==> src/rtl/id_stage.sv <==
// RV64I decode stage: regfile read, immediate build and ALU operand select, registered toward execute.
// Optional illegal-instruction detection is built when ID_ILLEGAL_INST_EN is defined.
module id_stage #(
    parameter int XLEN = 64
) (
    input  logic            clk,
    input  logic            rst,
    input  logic            flush,
    input  logic            in_valid,
    output logic            in_ready,
    input  logic [31:0]     in_inst,
    input  logic [XLEN-1:0] in_pc,
    output logic [4:0]      rs1_addr,
    output logic [4:0]      rs2_addr,
    input  logic [XLEN-1:0] rs1_data,
    input  logic [XLEN-1:0] rs2_data,
    output logic            out_valid,
    input  logic            out_ready,
    output logic [4:0]      out_opcode,
    output logic [2:0]      out_func3,
    output logic            out_func7,
    output logic [XLEN-1:0] out_operand1,
    output logic [XLEN-1:0] out_operand2,
    output logic [XLEN-1:0] out_store_data,
    output logic [4:0]      out_rd,
    output logic            out_reg_write,
    output logic [XLEN-1:0] out_pc,
    output logic [XLEN-1:0] out_target,
    output logic            out_illegal
);
    localparam logic [4:0] OP_LOAD  = 5'b00000;
    localparam logic [4:0] OP_I     = 5'b00100;
    localparam logic [4:0] OP_AUIPC = 5'b00101;
    localparam logic [4:0] OP_I_W   = 5'b00110;
    localparam logic [4:0] OP_S     = 5'b01000;
    localparam logic [4:0] OP_R     = 5'b01100;
    localparam logic [4:0] OP_LUI   = 5'b01101;
    localparam logic [4:0] OP_R_W   = 5'b01110;
    localparam logic [4:0] OP_B     = 5'b11000;
    localparam logic [4:0] OP_JALR  = 5'b11001;
    localparam logic [4:0] OP_JAL   = 5'b11011;

    logic [4:0]      opcode;
    logic [2:0]      func3;
    logic [XLEN-1:0] imm_i, imm_s, imm_b, imm_u, imm_j;
    logic [XLEN-1:0] op1, op2, target;
    logic            func7, reg_write, illegal, accept;

    logic            valid_d, valid_q;
    logic [4:0]      opcode_d, opcode_q, rd_d, rd_q;
    logic [2:0]      func3_d, func3_q;
    logic            func7_d, func7_q, reg_write_d, reg_write_q, illegal_d, illegal_q;
    logic [XLEN-1:0] op1_d, op1_q, op2_d, op2_q, store_d, store_q;
    logic [XLEN-1:0] pc_d, pc_q, target_d, target_q;

    assign rs1_addr = in_inst[19:15];
    assign rs2_addr = in_inst[24:20];

    // Handshake: a transfer happens on a cycle where valid && ready; the
    // producer holds its payload stable while valid && !ready. The output
    // register can take a new instruction whenever it is empty or draining.
    assign in_ready = !valid_q || out_ready;
    assign accept   = in_valid && in_ready;

    always_comb begin
        opcode = in_inst[6:2];
        func3  = in_inst[14:12];
        imm_i  = {{(XLEN-12){in_inst[31]}}, in_inst[31:20]};
        imm_s  = {{(XLEN-12){in_inst[31]}}, in_inst[31:25], in_inst[11:7]};
        imm_b  = {{(XLEN-13){in_inst[31]}}, in_inst[31], in_inst[7], in_inst[30:25],
                  in_inst[11:8], 1'b0};
        imm_u  = {{(XLEN-32){in_inst[31]}}, in_inst[31:12], 12'b0};
        imm_j  = {{(XLEN-21){in_inst[31]}}, in_inst[31], in_inst[19:12], in_inst[20],
                  in_inst[30:21], 1'b0};
        op1       = '0;
        op2       = '0;
        target    = '0;
        func7     = 1'b0;
        reg_write = 1'b0;
        case (opcode)
            OP_R, OP_R_W: begin
                op1 = rs1_data; op2 = rs2_data; func7 = in_inst[30]; reg_write = 1'b1;
            end
            OP_B: begin
                op1 = rs1_data; op2 = rs2_data; target = in_pc + imm_b;
            end
            OP_I, OP_I_W: begin
                op1 = rs1_data; op2 = imm_i; reg_write = 1'b1;
                func7 = (func3 == 3'b101) ? in_inst[30] : 1'b0;
            end
            OP_LOAD:  begin op1 = rs1_data; op2 = imm_i; reg_write = 1'b1; end
            OP_S:     begin op1 = rs1_data; op2 = imm_s; end
            OP_LUI:   begin op2 = imm_u; reg_write = 1'b1; end
            OP_AUIPC: begin op1 = in_pc; op2 = imm_u; reg_write = 1'b1; end
            OP_JAL: begin
                op1 = in_pc; op2 = imm_j; target = in_pc + imm_j; reg_write = 1'b1;
            end
            OP_JALR: begin
                op1 = in_pc; op2 = imm_i; reg_write = 1'b1;
                target = (rs1_data + imm_i) & ~{{(XLEN-1){1'b0}}, 1'b1};
            end
            default: ;
        endcase
`ifdef ID_ILLEGAL_INST_EN
        illegal = (in_inst[1:0] != 2'b11);
        case (opcode)
            OP_R, OP_I, OP_LOAD, OP_S, OP_LUI, OP_AUIPC, OP_JAL: ;
            OP_B:         if (func3 == 3'b010 || func3 == 3'b011) illegal = 1'b1;
            OP_R_W, OP_I_W:
                if (func3 != 3'b000 && func3 != 3'b001 && func3 != 3'b101) illegal = 1'b1;
            OP_JALR:      if (func3 != 3'b000) illegal = 1'b1;
            default:      illegal = 1'b1;
        endcase
`else
        illegal = 1'b0;
`endif
        // x0 is never written; an illegal instruction must not update state either.
        reg_write = reg_write && (in_inst[11:7] != 5'd0) && !illegal;
    end

    always_comb begin
        valid_d     = valid_q;
        opcode_d    = opcode_q;
        func3_d     = func3_q;
        func7_d     = func7_q;
        op1_d       = op1_q;
        op2_d       = op2_q;
        store_d     = store_q;
        rd_d        = rd_q;
        reg_write_d = reg_write_q;
        pc_d        = pc_q;
        target_d    = target_q;
        illegal_d   = illegal_q;
        if (flush) begin
            valid_d = 1'b0;
        end else if (accept) begin
            valid_d     = 1'b1;
            opcode_d    = opcode;
            func3_d     = func3;
            func7_d     = func7;
            op1_d       = op1;
            op2_d       = op2;
            store_d     = rs2_data;
            rd_d        = in_inst[11:7];
            reg_write_d = reg_write;
            pc_d        = in_pc;
            target_d    = target;
            illegal_d   = illegal;
        end else if (out_ready) begin
            valid_d = 1'b0;
        end
    end

    always_ff @(posedge clk) begin
        if (rst) begin
            valid_q     <= 1'b0;
            opcode_q    <= '0;
            func3_q     <= '0;
            func7_q     <= 1'b0;
            op1_q       <= '0;
            op2_q       <= '0;
            store_q     <= '0;
            rd_q        <= '0;
            reg_write_q <= 1'b0;
            pc_q        <= '0;
            target_q    <= '0;
            illegal_q   <= 1'b0;
        end else begin
            valid_q     <= valid_d;
            opcode_q    <= opcode_d;
            func3_q     <= func3_d;
            func7_q     <= func7_d;
            op1_q       <= op1_d;
            op2_q       <= op2_d;
            store_q     <= store_d;
            rd_q        <= rd_d;
            reg_write_q <= reg_write_d;
            pc_q        <= pc_d;
            target_q    <= target_d;
            illegal_q   <= illegal_d;
        end
    end

    assign out_valid      = valid_q;
    assign out_opcode     = opcode_q;
    assign out_func3      = func3_q;
    assign out_func7      = func7_q;
    assign out_operand1   = op1_q;
    assign out_operand2   = op2_q;
    assign out_store_data = store_q;
    assign out_rd         = rd_q;
    assign out_reg_write  = reg_write_q;
    assign out_pc         = pc_q;
    assign out_target     = target_q;
    assign out_illegal    = illegal_q;
endmodule

==> config.mk <==
export PLATFORM = asap7
export DESIGN_NAME = id_stage
export DESIGN_NICKNAME = d
export VERILOG_FILES = /design/src/rtl/id_stage.sv
export SDC_FILE = /design/constraint.sdc
export NUM_CORES = 1
export LEC_CHECK = 0
export BUFFER_PORTS_ARGS = -buffer_cell BUFx2_ASAP7_75t_R
export CORE_UTILIZATION = 55
export CORNER = BC
export DETAILED_ROUTE_END_ITERATION = 6
export GPL_TIMING_DRIVEN = 0
export HOLD_SLACK_MARGIN = 6.0
export PLACE_DENSITY = 0.8
export REMOVE_ABC_BUFFERS = 1
export SYNTH_ARGS = -nofsm -noshare
export SYNTH_HDL_FRONTEND = slang
export SYNTH_SLANG_ARGS = --single-unit
export TNS_END_PERCENT = 30
==> constraint.sdc <==
# times in ps, capacitances in fF
create_clock -name clk -period 860 [get_ports clk]
set_input_delay 0 -clock clk [delete_from_list [all_inputs] [get_ports clk]]
set_output_delay 0 -clock clk [all_outputs]
set_load 10 [all_outputs]
# Word-level counts from Yosys, hierarchy flattened
# Cells that the tools add are included.
totals:
  reg_bits: 336
  input_bits: 229
  out_inout_bits: 348
op_classes:
  add_sub_neg: 3
  eq_ne: 11
  mux: 8
  n_bitwise: 1
  reduce_logical: 17
ops:
  columns: ["cell", "n"]
  rows:
  - ["$pmux W64 S5", 1]
  - ["$add A64 B64 Y64", 3]
  - ["$pmux W64 S3", 1]
  - ["$pmux W64 S2", 1]
  - ["$eq A5 B4 Y1 const B", 4]
  - ["$eq A5 B3 Y1 const B", 3]
  - ["$eq A5 B5 Y1 const B", 3]
  - ["$reduce_or A9 Y1", 1]
  - ["$reduce_or A2 Y1", 4]
  - ["$reduce_or A7 Y1", 1]
  - ["$reduce_or A3 Y1", 2]
  - ["$logic_not A5 Y1", 1]
  - ["$reduce_bool A5 Y1", 1]
  - ["$mux W1", 4]
  - ["$reduce_or A4 Y1", 1]
  - ["$eq A3 B3 Y1 const B", 1]
  - ["$logic_and A1 B1 Y1", 2]
  - ["$pmux W1 S2", 1]
  - ["$reduce_and A2 Y1", 1]
  - ["$reduce_bool A2 Y1", 1]
  - ["$logic_not A1 Y1", 1]
  - ["$logic_or A1 B1 Y1", 1]
  - ["$not A1 Y1", 1]

# Depth between registers and ports, before layout
depth:
  ltp_word: 4
  depth_mapped: 18
  ltp_nobuf: 15

# Least setup slack after synthesis
# Ideal clock, no wire load.
synth_timing:
  kind: "in2reg"
  from: "input port in_inst[2]"
  to: "register target_q[53] (netlist: out_target[53])"
  setup_ps: 15.3
  arrival_ps: 342.0
  t_required_ps: 844.7
  slack_ps: 502.7
  cell_stages: 18
  cell_sequence: "BUFx6f -> AND2x4 -> AND4x1 -> BUFx2 -> BUFx2 -> AND2x2 -> AO21x1 -> AND2x2 -> FAx1 -> INVx1 -> AND3x1 -> AO221x2 -> AO32x1 -> OA211x2 -> AO221x1 -> XNOR2x1 -> AO221x1 -> OA211x2"
synth_between:
  elab_chain_cells: 2
synth_rtl:
  columns: ["element", "line", "source"]
  rows:
  - ["start, declared", "11", "input logic [31:0] in_inst,"]
  - ["$eq A5 B5 Y1", "80", "case (opcode)"]
  - ["$pmux W64 S3 (*)", "80", null]
  - ["end signal, assigned", "179", "target_q <= target_d;"]
  - ["end, declared", "54", "logic [XLEN-1:0] pc_d, pc_q, target_d, target_q;"]
# Every way passes the cells marked *; elsewhere a longest branch is shown, timed or not.
# A chain may end at the register's enable or synchronous reset.

# Worst setup path in the final report
layout_timing:
  from: "register valid_q (netlist: out_valid)"
  to: "register op1_q[42] (netlist: out_operand1[42])"
layout_between:
  elab_chain_cells: 4
layout_rtl:
  columns: ["element", "line", "source"]
  rows:
  - ["start, declared", "49", "logic valid_d, valid_q;"]
  - ["start signal, assigned", "169", "valid_q <= valid_d;"]
  - ["$logic_not A1 Y1", "62", "assign in_ready = !valid_q || out_ready;"]
  - ["$logic_or A1 B1 Y1", "62", null]
  - ["$logic_and A1 B1 Y1", "63", "assign accept = in_valid && in_ready;"]
  - ["$reduce_and A2 Y1 (no line)", null, null]
  - ["end signal, assigned", "173", "op1_q <= op1_d;"]
  - ["end, declared", "53", "logic [XLEN-1:0] op1_d, op1_q, op2_d, op2_q, store_d, store_q;"]
# Every way passes these cells.

==> flow_summary.toml <==
[clocking]
clockBufferDepth = 3
cts.sinks = 336
cts_buffers = 19
cts_root_buffer = "BUFx8"
clk_latency_ps = 75
clk_pin_slew_worst_paths_ps = 14
cts_tree = "done"
ctsResizeCount = 0
cts_max_level = 1

[logic_synthesis]
netlist_instances = 3238
synth_ff_type = "DFFHQNx1"
ys_warn_count = 1
async_flop_share = 0
syn_area_per_cell_um2 = 0.117
yosysSeqAreaShare = 0.258
ys_ff_latch = 336
syn_area_um2 = 379
synth_cell_type_count = 50

[timing]
fin_ws_ps = 365
fmaxAchievable_ghz = 2.02
fin_crit_ps = 495
slew_headroom = 0.205
final_hold_viol_count = 0
rsz0062_at_grt = "no"
slew_violations = 0
finalClockSkew_ps = 7.77
setup_violations = 0
setup_tns_ps = 0
final.period_utilization = 0.575
whs_ps = 5.87
tightest_slew_ps = 254

[place]
dpl.hpwl_mm = 8.38
gp_congestion = 0.638
io_buffer_count = 573
postPlaceCellArea_um2 = 413
dpl_worst_slack_ps = 401
post-place-cells = 3763

[setup_path]
worstSetupStartpoint = "out_valid"
critPathCaptureType = "register"
r2r_cells = 10
cp.arrival_ps = 561
reg2reg_slack_ps = 365
critPathKind = "register to register"
r2r_start = "out_valid"
start_kind = "register"
reg2reg_to = "out_operand1[42]"
worstPathMaxFanout = 75
crit_required_ps = 926

[layout]
final_area_um2 = 501
utilization = 0.739
diodes = 0
layout-drive-gt1-share = 0.585
layout_common_cells = "BUFx2, INVx1, DFFHQNx1, OA211x2, AO21x1"
layout.cells.non_filler = 4889
finalNetCount = 4866
final_common_cell = "BUFx2"
area_growth_pct = 32.2

[die]
initial_core_util = 0.559
num_io_pins = 577
die_x_um = 28.3
dieArea_um2 = 799
floorplan.die.height_um = 28.3
row_count = 96
coreArea_um2 = 679

[worst_hold_path]
min_path_cells = 5
hold_path_class = "input port to register"
hold_end = "out_pc[60]"
hp-start = "in_pc[60]"

[power_and_ir_drop]
leakage_nw = 334
ir_worst_vdd_mv = 2.45
powerDensity_nw_per_um2 = 3850
total_power_mw = 1.93

[outcome]
status = "completed"

[flow_run]
max_cap_violations = 0

[routing]
drtIter0Drc = 1335
vias_per_cell = 8.47
finalWirelength_mm = 15.4
drc_errors = 0
first_pass_iters = 7
wl_per_cell_um = 3.15
ant_nets = 0
num_vias = 41400

[grt]
grt_pass1_vias = 33800
grtUsageTotal = 0.196
grt-ovfl-total = 0
grt_max_degree = 97
grt_pass1_wl_mm = 19.7
## logic make-up (layout without fill, tap and decap cells)
logic type	Yosys count	in the layout	share of synthesized area
compound gates	967	967	0.308
buf+inv	854	2264	0.124
simple gates	825	825	0.202
flops	336	336	0.258
xor+xnor	238	238	0.101
fa+ha+maj	17	17	0.00627
other cells	1	1	0.000115
## final cells by class
class	instances	area, um2
Multi-Input combinational cell	2047	234
Fill cell	2928	177
Timing Repair Buffer	1690	129
Sequential cell	336	98.0
Inverter	540	23.7
Clock buffer	27	7.86
Tap cell	241	7.03
Clock inverter	7	1.14
Tie cell	1	0.0437
## synthesized netlist by cell type, types with 29 or more instances
master    instances  area (um2)
AND2x2          131        11.5
AND3x1          100        8.75
AND4x1           44        4.49
AO21x1          204        17.8
AO221x1          95        13.9
AO32x1           54        6.30
AOI21x1          90        10.5
BUFx2           303        22.1
DFFHQNx1        336        98.0
INVx1           538        23.5
NAND2x1          59        5.16
NOR2x1          128        11.2
OA211x2         239        27.9
OA21x2          102        10.4
OA222x2          63        11.0
OAI21x1          29        3.38
OR2x2           174        15.2
OR3x1            47        4.11
OR4x1            77        7.86
XNOR2x2         148        23.7
XOR2x2           74        11.9
## worst max-delay path by stage
stage / slack (ps) / endpoint
final: 365 / out_operand1[42]
after global routing: 371 / out_operand1[42]
after CTS: 427 / out_operand1[57]
after detailed placement: 401 / out_target[52]
after global placement: -302 / out_pc[52]
after floorplan: 41 / out_operand1[10]
## layer usage
metal | part of all wire | up-vias | track usage | routed length [um]
M1 | - | 14000 | - | -
M2 | 0.26 | 20800 | 0.391 | 3990
M3 | 0.48 | 5335 | 0.412 | 7390
M4 | 0.18 | 1205 | 0.0781 | 2730
M5 | 0.080 | 70 | 0.0741 | 1230
M6 | 0.0029 | 14 | 0 | 44
M7 | 0.0021 | - | 0 | 33
## critical path: stages (launching register included)
cell and delay [ps]:
DFFHQNx1 42, NOR2x1 15, OR3x4 51, BUFx16f 26
BUFx16f 32, BUFx16f 30, OR2x2 75, OA222x2 57
BUFx2 16, NOR2x1 8, BUFx2 15
## power by group
group	switching [mW]	internal, mW	leakage, nW	total (mW)
Sequential	0.0168	0.632	54.7	0.649
Combinational	0.422	0.348	271	0.771
Clock	0.242	0.268	8.43	0.510
## registers in the layout (all words and copies together), names as in the netlist, 3 cells and up
| signal | cells |
|---|---|
| out_operand1 | 64 |
| out_operand2 | 64 |
| out_pc | 64 |
| out_target | 64 |
| out_rd | 5 |
| out_store_data | 64 |
| out_func3 | 3 |
| out_opcode | 5 |
## repair_timing
action	in CTS	in global routing
setup buffers	0	0
hold endpoints to repair	320	155
hold buffers	763	328
Note: power is estimated with default switching activity, not from simulation.
